===== src/rtl/spike_event_packer.sv =====
`default_nettype none
// ============================================================================
// Module      : spike_event_packer
// Description : Turns LIF spike onsets into {timestamp, membrane} packets,
//               queues them, and streams them out as valid/ready bytes.
// Revision    : 1.0 - initial release
// ============================================================================
module spike_event_packer #(
    parameter int DEPTH = 4,
    parameter int LVL_W = $clog2(DEPTH) + 1
) (
    input  logic             clk,
    input  logic             rst_n,
    input  logic             spike,
    input  logic [7:0]       membrane_state,
    output logic [7:0]       out_data,
    output logic             out_valid,
    input  logic             out_ready,
    output logic [LVL_W-1:0] fifo_level,
    output logic [7:0]       overflow_cnt
);

    localparam int               c_PTR_W   = $clog2(DEPTH);
    localparam logic [LVL_W-1:0] c_FULL    = LVL_W'(DEPTH);
    localparam logic [1:0]       c_IDLE    = 2'd0;
    localparam logic [1:0]       c_SEND_TS = 2'd1;
    localparam logic [1:0]       c_SEND_ST = 2'd2;

    logic [7:0]         r_ts;
    logic               r_spike_q;
    logic [15:0]        r_mem [DEPTH];
    logic [c_PTR_W-1:0] r_wr_ptr;
    logic [c_PTR_W-1:0] r_rd_ptr;
    logic [LVL_W-1:0]   r_level;
    logic [7:0]         r_ovf;
    logic [1:0]         r_state;

    logic        w_event;
    logic        w_full;
    logic        w_push;
    logic        w_drop;
    logic        w_pop;
    logic [15:0] w_head;

    // A full FIFO drops the event even if the head pops on the same edge.
    assign w_event = spike & ~r_spike_q;
    assign w_full  = (r_level == c_FULL);
    assign w_push  = w_event & ~w_full;
    assign w_drop  = w_event & w_full;
    assign w_pop   = (r_state == c_SEND_ST) & out_ready;

    // Output bytes come only from FSM state and the FIFO head.
    always_comb begin
        w_head    = r_mem[r_rd_ptr];
        out_valid = (r_state != c_IDLE);
        out_data  = 8'h00;
        case (r_state)
            c_SEND_TS: out_data = w_head[15:8];
            c_SEND_ST: out_data = w_head[7:0];
            default:   out_data = 8'h00;
        endcase
    end

    always_ff @(posedge clk) begin
        if (w_push) begin
            r_mem[r_wr_ptr] <= {r_ts, membrane_state};
        end
    end

    always_ff @(posedge clk) begin
        if (rst_n) begin
            r_ts      <= 8'd0;
            r_spike_q <= 1'b0;
            r_wr_ptr  <= '0;
            r_rd_ptr  <= '0;
            r_level   <= '0;
            r_ovf     <= 8'd0;
            r_state   <= c_IDLE;
        end else begin
            r_ts      <= r_ts + 8'd1;
            r_spike_q <= spike;

            if (w_push) begin
                r_wr_ptr <= r_wr_ptr + c_PTR_W'(1);
            end
            if (w_pop) begin
                r_rd_ptr <= r_rd_ptr + c_PTR_W'(1);
            end

            case ({w_push, w_pop})
                2'b10:   r_level <= r_level + LVL_W'(1);
                2'b01:   r_level <= r_level - LVL_W'(1);
                default: r_level <= r_level;
            endcase

            if (w_drop && (r_ovf != 8'hFF)) begin
                r_ovf <= r_ovf + 8'd1;
            end

            case (r_state)
                c_IDLE: begin
                    if (r_level != '0) begin
                        r_state <= c_SEND_TS;
                    end
                end
                c_SEND_TS: begin
                    if (out_ready) begin
                        r_state <= c_SEND_ST;
                    end
                end
                c_SEND_ST: begin
                    // Chain straight into the next packet when one is waiting.
                    if (out_ready) begin
                        r_state <= (r_level > LVL_W'(1)) ? c_SEND_TS : c_IDLE;
                    end
                end
                default: r_state <= c_IDLE;
            endcase
        end
    end

    assign fifo_level   = r_level;
    assign overflow_cnt = r_ovf;

endmodule
`default_nettype wire

===== config.mk =====
export PLATFORM = asap7
export DESIGN_NAME = spike_event_packer
export DESIGN_NICKNAME = d
export VERILOG_FILES = /design/src/rtl/spike_event_packer.sv
export SDC_FILE = /design/constraint.sdc
export NUM_CORES = 1
export LEC_CHECK = 0
export BUFFER_PORTS_ARGS = -buffer_cell BUFx4_ASAP7_75t_R
export CAP_MARGIN = 20
export CORE_ASPECT_RATIO = 0.9
export CORE_MARGIN = 1.5
export CORE_UTILIZATION = 55
export CORNER = TC
export DETAILED_ROUTE_END_ITERATION = 7
export PLACE_DENSITY = 0.78
export SKIP_CTS_REPAIR_TIMING = 1
export SYNTH_ARGS = -nofsm -noshare
export SYNTH_HDL_FRONTEND = slang
export SYNTH_SLANG_ARGS = --single-unit

===== constraint.sdc =====
# times in ps, capacitances in fF
create_clock -name clk -period 255 [get_ports clk]
set_input_delay 63.75 -clock clk [delete_from_list [all_inputs] [get_ports clk]]
set_output_delay 63.75 -clock clk [all_outputs]
set_load 1 [all_outputs]

==> run summary, run 1 <==
For this run, global-route usage on M2 was measured as 17.7%. Across the VDD grid, the largest voltage drop is 4.15 mV. The tools report the die area as 192 um^2. For the total via count in the routed design, the log shows 4576. For this design, the slowest cell found on the critical path is DFFHQNx2. The wire length of the first global-routing pass is 1.93 mm, and the standby leakage power is 74.1 nW. Summed over all nets, the switching power comes to 322 uW.

The cell sitting at the root of the clock tree is a BUFx4. The count of state elements after synthesis is 92. The total clock buffers created by CTS is 9, and the clock-pin slew of the registers on the worst-case setup and hold paths is 26 ps. The die is 13.3 um tall. The number of routed nets with antenna violations is 0, and the relative contribution of sequential cells to total power is 55.6%. After detailed routing, the average wire length per cell comes to 1.86 um. The top cell type's share of synthesized area was 41.5%. The library cells used most frequently in the layout, excluding fill and tap cells, are 90 x DFFHQNx1, 83 x AND3x1, 65 x AO21x1. Entering global routing, the biggest net connects 53 pins.

The clock latency on the worst-skew pair is 66 ps, and the total placed cells including tap cells is 621. The run gives 41.5% as the sequential-to-total area share from yosys stat. STA classifies the critical path endpoint as an output pin. Setup repair after global routing could not meet its margin everywhere.

The cell area that synthesis handed to floorplanning was 64.6 um^2. Of all nets on the critical path, the largest fanout is 12. For the number of distinct library cells after synthesis, the log shows 31. The final layout contains 588 nets.

The run gives 22.1% as the relative contribution of the clock network to total power. Across the run, the number of max-cap violations was 0. Worst-case setup slack after placement: -30.2 ps.

Global routing consumed, on the M3 layer, 14.7% of the routing resources. Global routing's busiest layer: M2. The number of antenna diodes is 0, and the worst slew margin relative to its limit is 69.9%.

Together, buffers and inverters on the worst path number 2. The area growth from synthesis to layout was 15.2%. The delay of the slowest cell on the worst path was 71 ps. The number of cells on the critical path was 6; the layout cell share with drive strength beyond 1 was 29.8%. In this run, the combinational gates consume 22.3% of the power. The global-route usage over all layers came out at 7.64%. Among cell families on the critical path, the largest total delay comes from compound AO/OA/AOI/OAI gates. Once the floorplan was initialized, standard cells occupied 56.8% of the core. Setup violations remaining at the end of the flow were counted as 8. The clock drives 92 sinks. For the worst setup path, the data required time is 191 ps. For this block, the initial DRC count from the detailed router was 66.

Before antenna repair, the detailed router went through 3 iterations. For the worst setup path, the data arrival time is 297 ps. Yosys attributes the largest share of cell area to DFFHQNx1 41%, AND3x1 11%, AO21x1 8.8%. After the flow finishes, the layout carries non-filler instances totaling 655.

The post-synthesis cell type with the largest combined area is DFFHQNx1. The total overflow left after global routing is 0. For the placeable core region, the log shows 114 um^2.

The maximum buffer depth of the clock tree was 2. The run gives -106 ps as the final worst slack. The run finished, with violations left.

The min-delay analysis places its worst path in the category primary input to flop. Counting cells, the worst reg-to-reg path comes to 4. Counting I/O delays and the setup requirement, the final critical path takes 361 ps. The run gives 0 as the final number of max-transition violations. Routability-driven placement finished with a final weighted congestion of 0.539. The die span in x works out to 14.4 um.

The library cell used most frequently in the layout, excluding fill and tap cells, is DFFHQNx1. Final critical-path share of the clock period: 142%. The worst setup path is launched from a flop. Wires add up to 1.22 mm. In this run switching power makes up 27.8% of total power.

The signal on the critical path passes through BUFx3 -> NAND2x1 -> OA211x2 -> OA21x2 -> AO21x1 -> BUFx4. The synthesized netlist cell count is 518, and the yosys synthesis warning count is 1. Maximum frequency from static timing analysis: 2.77 GHz. The via count of the first global-routing pass is 4181, and the via density per instance is 6.99. The run gives 3 as the number of H-tree branching levels. For this design the top-level I/O count stands at 32. Synthesis produced a netlist with a net count of 530.

M4 usage: 2.74%. The final reports fail on negative setup slack. The run gives 0 as the number of remaining DRC errors. The depth of the worst hold-timing path is 2, and the internal power summed over all cells is 837 uW. The count of input and output buffers is 31. The slew at the pin with the worst max-slew slack works out to 96.2 ps. In this run the core area contains 37 standard-cell rows.

The hold violation count in the final report was 0. The average instance in the mapped netlist occupies 0.125 um^2. The run gives 4.21 ps as the worst clock skew on the final layout.

The wire-length estimate of the detail-placed layout is 844 um. The critical path class was flop to output pin. TritonCTS built the clock tree.

In this run the power density over the cells is 15600 nW/um^2.
kinds of logic (layout without fill, tap and decap cells):
logic type	after synthesis	count (layout)	share of synthesized area, %
xor gates and xnor gates	3	3	0.744
AOI/OAI and AO/OA	149	149	24.4
and+or+nand+nor	169	169	23.7
buffers and inverters	105	168	9.65
DFF	92	92	41.5
per-layer routing:
layer / vias up / routed length [um]
M5: 0 / 26
M2: 2435 / 481
M7: - / 0
M1: 1869 / -
M6: 0 / 0
M3: 241 / 593
M4: 31 / 119
cell usage after synthesis:
| cell type | number |
|---|---|
| INVx2 | 1 |
| NAND2x2 | 5 |
| XNOR2x2 | 1 |
| DFFHQNx1 | 92 |
| NAND2x1 | 30 |
| AO21x1 | 65 |
| AO31x2 | 1 |
| BUFx2 | 19 |
| AO22x1 | 1 |
| OR4x1 | 6 |
| OR4x2 | 1 |
| AND2x2 | 12 |
| BUFx4f | 4 |
| OR2x4 | 1 |
| OR2x2 | 5 |
| AOI21x1 | 35 |
| OAI21x1 | 5 |
| OR3x1 | 8 |
| OA211x2 | 27 |
| AND5x1 | 1 |
| AOI221x1 | 3 |
| XOR2x2 | 2 |
| BUFx6f | 3 |
| AOI211x1 | 1 |
| INVx1 | 67 |
| OR5x1 | 2 |
| NOR2x1 | 15 |
| OA21x2 | 10 |
| BUFx3 | 11 |
| AO32x1 | 1 |
| AND3x1 | 83 |
cell type report:
type	instances	area [um^2]
clock buffers	14	1.59
repair buffers	84	9.03
inverters	68	3.09
clock inverters	2	0.175
multi-input cells	321	31.6
fillers	578	39.4
flip-flops and latches	92	26.9
well taps	74	2.16
power by group through the flow:
stage	registers, mW	clock network, mW	logic (mW)
floorplan	0.657	0	0.208
global placement	0.663	0	0.246
detailed placement	0.664	0	0.251
CTS	0.645	0.258	0.252
global route	0.649	0.271	0.273
finish	0.644	0.256	0.259
final timing paths:
| kind | startpoint | to | slack, ps |
|---|---|---|---|
| setup / recovery | flop | out_data[2] | -106 |
| hold / removal | rst_n | fifo_level[0] | 20 |
| setup reg to reg | overflow_cnt[1] | overflow_cnt[6] | 12 |
| hold reg to reg | r_mem[3][15] | r_mem[3][15] | 52 |
sequential cells by signal (all words and copies together), names as in the netlist, named ones only:
signal,flops
r_spike_q,1
r_mem,64
r_ts,8
r_rd_ptr,2
fifo_level,3
r_state,2
overflow_cnt,8
r_wr_ptr,2
stage by stage:
step	setup TNS, ps	hold WS [ps]	util (%)	cell area, um^2	total power, mW
6_report	-835	19.6	65.4	74.5	1.16
3_5_place_dp	-258	53.3	62.0	70.6	0.914
3_3_place_gp	-221	52.7	62.0	70.6	0.909
2_1_floorplan	0	51.5	-	64.9	0.865
5_1_grt	-923	16.2	65.4	74.5	1.19
4_1_cts	-883	18.0	63.6	72.4	1.15
No activity file was read; power rests on OpenSTA's default activity.
==> run 2: changes to the inputs <==
Settings changed: ABC_AREA set to 1.
==> run 2 against run 1 <==
The flow still finishes with violations (negative setup slack). Sequential share of layout area shrank 1.3 points. Via count shrank 4.2%. Synthesized cell count grew 7.9%. Flip-flop and latch count is the same. Die area grew 5.7%. Critical endpoint is now out_data[4]. Routed wire length shrank 8.8%. Maximum frequency grew 6.2%. Utilization shrank 3.1 points. Non-clock buffer count shrank 7. Largest cell class unchanged. Synthesized area grew 7.3%. Global-route usage shrank 0.77 points. Final cell count grew 5.6%. Critical path type unchanged.
==> run summary, run 2 <==
Global-route usage over all layers: 6.86% (-0.77 points). The run gives 0 (unchanged) as the number of routed nets with antenna violations. In the synthesized netlist, the cells that appear most often are 99 x INVx1, 92 x DFFHQNx1, 87 x NAND2x1, 81 x OAI21x1, 40 x AO21x1. The sum of M4 wire segment lengths after detailed routing came out at 94 um (-21%). The tools report the total length of routed wires as 1.11 mm (-8.8%).

The setup slack of the worst register-to-register path was -4 ps (-16 ps); the data arrival time of the critical path was 276 ps (-21 ps). The mean instance size in the synthesized netlist came out at 0.124 um^2 (-0.61%). The maximum ir drop on the vdd rail was 4.07 mV (-2.1%); the die span in x was 14.8 um (+2.8%).

The count of input and output buffers is 31 (unchanged), and the starting utilization of the core area is 55.9% (-0.86 points). Number of nets in the synthesized netlist: 571 (+7.7%). The run finished, with violations left. The total clock buffers created by CTS is 9 (unchanged). The sum of overflow across all layers after global routing is 0 (unchanged), and the total iterations of the first detailed-routing run is 5 (+2). The final total power is 1.21 mW (+4.2%), and the total power divided by cell area is 15600 nW/um^2 (+0.45%).

The final reports fail on negative setup slack. Clock root buffer: BUFx4. For the combined area of all synthesized cells, the log shows 69.3 um^2 (+7.3%). The worst clock skew on the final layout is 4.22 ps (+0.0114 ps). The proportion of synthesized flip-flops having asynchronous set or reset is 0% (unchanged). The sum of routed wire segments on M2 is 442 um (-8.1%).

The register with the highest flop count is r_mem. The logs give 65 ps (about the same) for the clock latency on the worst-skew pair and 0 (unchanged) for the max-cap violation count. For the amount of wire on M3 after detailed routing, the log shows 558 um (-5.9%).

For the total via count in the routed design, the log shows 4386 (-4.2%). The slew at the pin with the worst max-slew slack works out to 83.0 ps (-13.2 ps). The count of nets after finishing is 622 (+5.8%). The worst slew margin relative to its limit was 74.1% (+4.1 points). The final number of max-transition violations is 0 (unchanged). The tools report the boundary pin count as 32 (unchanged).

The via count of the first global-routing pass came out at 4090 (-2.2%). The top cell type's share of synthesized area was 38.7% (-2.8 points); the layout cell share with drive strength beyond 1 was 27.7% (-2.1 points). Type of element capturing the critical path: an output pin. The critical path is of the flop to output pin type. For the count of final setup violators, the log shows 16 (+8). The logs give 3 (unchanged) for the number of H-tree branching levels and 791 um (-6.3%) for the half-perimeter wire length after placement. The clock period minus final worst setup slack is 340 ps (-21.0 ps). Leaving out fill and tap cells, the most frequent cell in the layout is INVx1.

Final critical-path share of the clock period: 133% (-8.2 points). The largest fanout on the critical path works out to 16 (+4). The tools report the number of violations reported at the end of detailed-routing iteration 0 as 97 (+47%). The sequential-to-total area share from yosys stat is 38.7% (-2.8 points). The post-detailed-route wirelength per cell was 1.61 um (-14%); the flip-flop count of the largest register, all copies and words added was 64 (unchanged). The run gives 0.533 (-1.1%) as the weighted congestion reported at the end of routability-driven placement. The worst hold path belongs to the class primary input to flop. The maximum buffer depth of the clock tree was 2 (unchanged); the hold violation count in the final report was 0 (unchanged).

The synthesized netlist cell count was 559 (+7.9%). The worst hold slack is 25.2 ps (+5.55 ps), and the number of distinct library cells after synthesis is 24 (-23%). The count of state elements after synthesis was 92 (unchanged). Setup repair after global routing could not meet its margin everywhere. The logs give 0 (unchanged) for the number of antenna diodes and -84.9 ps (+21.0 ps) for the final worst slack. The tools report the end-of-flow core utilization as 62.4% (-3.1 points). The top cell types in the final layout, fill and taps aside, are 92 x INVx1, 91 x DFFHQNx1, 85 x NAND2x1. The y dimension of the die was 13.7 um (+2.8%); the standby leakage power was 75.7 nW (+2.1%). The run gives 203 um^2 (+5.7%) as the die area. Area growth from synthesis to layout: 11.5%. The endpoint required time on the critical path was 191 ps (about the same). Kind of launch point of the worst setup path: a flop. The run gives 124 um^2 (+8.9%) as the placeable core region.

The wire length of the first global-routing pass was 1.83 mm (-5.2%). Sorting the synthesized cells by area gives the leading types as DFFHQNx1 39%, OAI21x1 14%, NAND2x1 11%. TritonCTS built the clock tree.

The cell with the most instances after synthesis was INVx1. DFFHQNx1 takes more of the synthesized area than any other cell. The count of standard-cell rows is 39 (+5.4%), and the maximum frequency from static timing analysis is 2.94 GHz (+6.2%).

For the clock sink total, the log shows 92 (unchanged). For the yosys synthesis warning count, the log shows 1 (unchanged). The number of remaining DRC errors was 0 (unchanged); the clock-pin slew of the registers on the worst-case setup and hold paths was 25 ps (about the same). The pin count of the biggest net entering global routing is 33 (-38%).

For this run, the leading register cell type out of synthesis is DFFHQNx1. The via density per instance came out at 6.34 (-9.3%).
-- run 2: path summary, 6_finish.rpt --
kind / from / end / depth (start not counted)
hold reg to reg: overflow_cnt[7] / overflow_cnt[7] / 1
hold / removal: spike / r_spike_q / 2
setup reg to reg: fifo_level[1] / r_mem[0][10] / 6
setup / recovery: flop / out_data[4] / 6
-- run 2: final cells by class --
cell class                      count  area [um^2]
Fill cell                         618         46.7
Multi-Input combinational cell    328         33.8
Timing Repair Buffer               77         8.21
Inverter                          102         4.61
Sequential cell                    92         26.8
Clock buffer                       14         1.46
Tap cell                           78         2.27
Clock inverter                      1       0.0729
-- run 2: through the flow --
step                setup WS [ps]  area [um^2]  std cells  setup TNS [ps]
finish                      -84.9         77.3        692            -679
global route                -99.0         77.3        692            -783
CTS                         -87.6         75.6        678            -719
detailed placement          -13.2         74.1        663            -124
global placement            -11.9         74.1        663           -93.5
floorplan                    1.15         69.4        559               0
-- run 2: metal layers --
metal	vias up	share of wire (%)	GRT usage [%]
M7	-	0	0
M6	0	0	0
M5	0	1.6	1.33
M4	25	8.4	3.06
M3	158	50	14.2
M2	2366	40	14.7
M1	1837	-	-
-- run 2: kinds of logic after synthesis --
family | Yosys count | share of synthesized area [%]
DFF | 92 | 38.7
AOI/OAI and AO/OA | 173 | 26.7
buffers and inverters | 139 | 12.7
xor gates and xnor gates | 8 | 1.85
and+or+nand+nor | 147 | 20.1
-- run 2: critical path, cell delays in order (launching register included) --
cell      delay [ps]
DFFHQNx1          63
INVx2             40
OA21x2            31
OA21x2            22
OAI21x1           13
NAND2x1           15
BUFx4             25
-- run 2: power by group --
part           switching [mW]  internal, mW
sequential             0.0433         0.565
combinational           0.195         0.171
clock                   0.133         0.100
total                   0.371         0.836
==> run 3: changes to the inputs <==
Settings changed: CTS_BUF_LIST set to BUFx4_ASAP7_75t_R.
==> run 3 against run 2 <==
The run still ends with negative setup slack unresolved. Combinational power about the same. Sequential power about the same. Global-route usage about the same. Routed wire length down 0.36%. Flip-flop and latch count unchanged. Setup slack worse by 0.30 ps. Clock skew down 0.56 ps. Critical path depth up 1. Register-to-register slack better by 9 ps. Worst hold slack better by 0.84 ps. Critical endpoint is now out_data[7].
==> run summary, run 3 (synthesis gave the netlist of run 2 again) <==
The cell sitting at the root of the clock tree is a BUFx4. Net switching power of the design: 371 uW (about the same). TritonCTS built the clock tree. For the data arrival time of the critical path, the log shows 276 ps (about the same). Boundary pin count: 32 (unchanged). The logs give 4076 (-0.34%) for the via count of the first global-routing pass and 1.83 mm (-0.22%) for the wire length of the first global-routing pass. From synthesis to final layout, the design area changed by 11.2%. The sum of overflow across all layers after global routing is 0 (unchanged), and the via density per instance is 6.33 (about the same).

The critical path class was flop to output pin. The switching part of the total works out to 31.1% (+0.31 points). The total iterations of the first detailed-routing run is 4 (-1), and the flip-flop count of the largest register, all copies and words added is 64 (unchanged). The most frequent standard cell in the layout excluding fill and tap cells is INVx1. The logs give 0 (unchanged) for the hold violation count in the final report and 94 (-3.1%) for the number of violations reported at the end of detailed-routing iteration 0.

The logs give 0 (unchanged) for the number of routed nets with antenna violations and 2 (unchanged) for the maximum buffer depth of the clock tree. The clock period minus final worst setup slack is 340 ps (+0.299 ps), and the weighted congestion reported at the end of routability-driven placement is 0.533 (unchanged). The count of final setup violators came out at 9 (-7). The min-delay analysis places its worst path in the category primary input to flop. The logs give 824 uW (-1.5%) for the internal power summed over all cells and 1.11 mm (-0.36%) for the total length of routed wires.

The global-route usage over all layers was 6.83% (-0.031 points). The flow ran to the end, but the final reports show violations. Number of antenna diodes: 0 (unchanged). The maximum ir drop on the vdd rail was 4.12 mV (+1.3%); the largest fanout on the critical path was 7 (-9). For the half-perimeter wire length after placement, the log shows 791 um (unchanged).

The count of input and output buffers was 31 (unchanged); the layout cell share with drive strength beyond 1 was 27.7% (+0.045 points). In the layout the commonest cells are 92 x INVx1, 91 x DFFHQNx1, 84 x NAND2x1. The end-of-flow core utilization was 62.2% (-0.12 points); the placeable core region was 124 um^2 (unchanged). The tools report the final number of max-transition violations as 0 (unchanged). The logs give 73.8% (-0.29 points) for the worst slew margin relative to its limit and 39 (unchanged) for the count of standard-cell rows. The relative contribution of sequential cells to total power was 50.9% (+0.5 points); the number of H-tree branching levels was 3 (unchanged).

The design area is 77.1 um^2 (-0.19%). The run gives 9 (unchanged) as the total clock buffers created by CTS. The run gives 4377 (-0.21%) as the total via count in the routed design. The clock-pin slew of the registers on the worst-case setup and hold paths came out at 25 ps (about the same). Setup repair after global routing could not meet its margin everywhere.

The tools report the kind of launch point of the worst setup path as a flop. The clock sink total was 92 (unchanged). The count of nets after finishing came out at 621 (-0.16%). The worst clock skew on the final layout came out at 3.67 ps (-0.558 ps). The clock latency on the worst-skew pair is 64 ps (about the same), and the relative contribution of the clock network to total power is 18.4% (-0.9 points). Most frequent cell on the critical path: AO21x1.

The checks that failed: negative setup slack. The total power divided by cell area was 15500 nW/um^2 (-0.85%); the slew at the pin with the worst max-slew slack was 83.9 ps (+0.912 ps). The die span in x is 14.8 um (unchanged), and the maximum frequency from static timing analysis is 2.94 GHz (about the same). The y dimension of the die came out at 13.7 um (unchanged). r_mem holds more flip-flops than any other register. The worst setup path is captured at an output pin. The logs give 55.9% (unchanged) for the starting utilization of the core area and 30.6% (+0.3 points) for the portion of total power attributed to combinational logic. Number of remaining DRC errors: 0 (unchanged). The delay of the slowest cell on the worst path is 64 ps (about the same), and the standby leakage power is 75.4 nW (-0.41%). The final worst slack was -85.2 ps (-0.299 ps). The final critical-path share of the clock period came out at 133% (about the same). The area of placed instances is 74.1 um^2 (unchanged). The die area is 203 um^2 (unchanged). The run gives 616 (-0.32%) as the number of filler cells placed in the layout. The critical path goes through INVx2 -> BUFx6f -> AO21x1 -> AO21x1 -> AO21x1 -> NAND2x1 -> BUFx4f. The max-cap violation count is 0 (unchanged), and the endpoint required time on the critical path is 191 ps (about the same). The largest individual stage delay along the critical path comes from the cell DFFHQNx1. The run gives 33 (unchanged) as the pin count of the biggest net entering global routing. Post-detailed-route wirelength per cell: 1.61 um (-0.21%).
-- run 3: changes by cell type in the layout (fill, tap and decap cells not counted) --
cell,previous run,this run
BUFx2,4,1
BUFx4,31,34
INVx2,10,12
BUFx10,2,1
BUFx3,30,29
BUFx4f,11,10
NAND2x1,85,84
NAND2x2,13,14
-- run 3: final cells by class --
| type | instances | area [um^2] | area share [%] |
|---|---|---|---|
| multi-input combinational | 328 | 33.9 | 43.9 |
| timing repair buffer | 76 | 8.12 | 10.5 |
| sequential | 92 | 26.8 | 34.8 |
| clock buffer | 12 | 1.22 | 1.59 |
| inverter | 102 | 4.61 | 5.97 |
| clock inverter | 3 | 0.190 | 0.246 |
| tap | 78 | 2.27 | 2.95 |
-- run 3: worst paths after layout --
check                  startpoint               to  slack, ps  cells past startpoint
hold / removal              spike        r_spike_q         26                      2
setup reg to reg    fifo_level[1]     r_mem[1][14]          5                      6
hold reg to reg   overflow_cnt[7]  overflow_cnt[7]         59                      1
setup / recovery             flop      out_data[7]        -85                      7
-- run 3: power groups by stage --
stage                     sequential, mW  combinational, mW  clock [mW]
after global placement             0.627              0.346           0
final                              0.608              0.366       0.220
after detailed placement           0.628              0.350           0
after global routing               0.613              0.386       0.239
after CTS                          0.609              0.352       0.225
after floorplan                    0.623              0.311           0
-- run 3: worst max-delay path: cells and delay by family (launching register included) --
family          cells  cell delay, ps
flops               1              64
compound gates      3              66
simple gates        1              15
buf+inv             3              66
-- run 3: stage by stage --
| stage | hold WS, ps | worst slack [ps] | power, mW | setup TNS (ps) | std cells |
|---|---|---|---|---|---|
| finish | 26.0 | -85.2 | 1.20 | -661 | 691 |
| global route | 21.2 | -98.9 | 1.24 | -778 | 691 |
| floorplan | 57.1 | 1.15 | 0.934 | 0 | 559 |
| global placement | 59.5 | -11.9 | 0.973 | -93.5 | 663 |
| detailed placement | 59.3 | -13.2 | 0.979 | -124 | 663 |
| CTS | 24.0 | -87.6 | 1.19 | -718 | 678 |
-- run 3: layer usage --
| metal | global-route usage [%] | vias up | routed length (um) | share of wire, % |
|---|---|---|---|---|
| M1 | - | 1835 | - | - |
| M2 | 14.8 | 2372 | 441 | 40 |
| M3 | 14.1 | 150 | 558 | 50 |
| M4 | 3.06 | 20 | 93 | 8.4 |
| M5 | 1.26 | 0 | 16 | 1.4 |
| M6 | 0 | 0 | 0 | 0 |
| M7 | 0 | - | 0 | 0 |
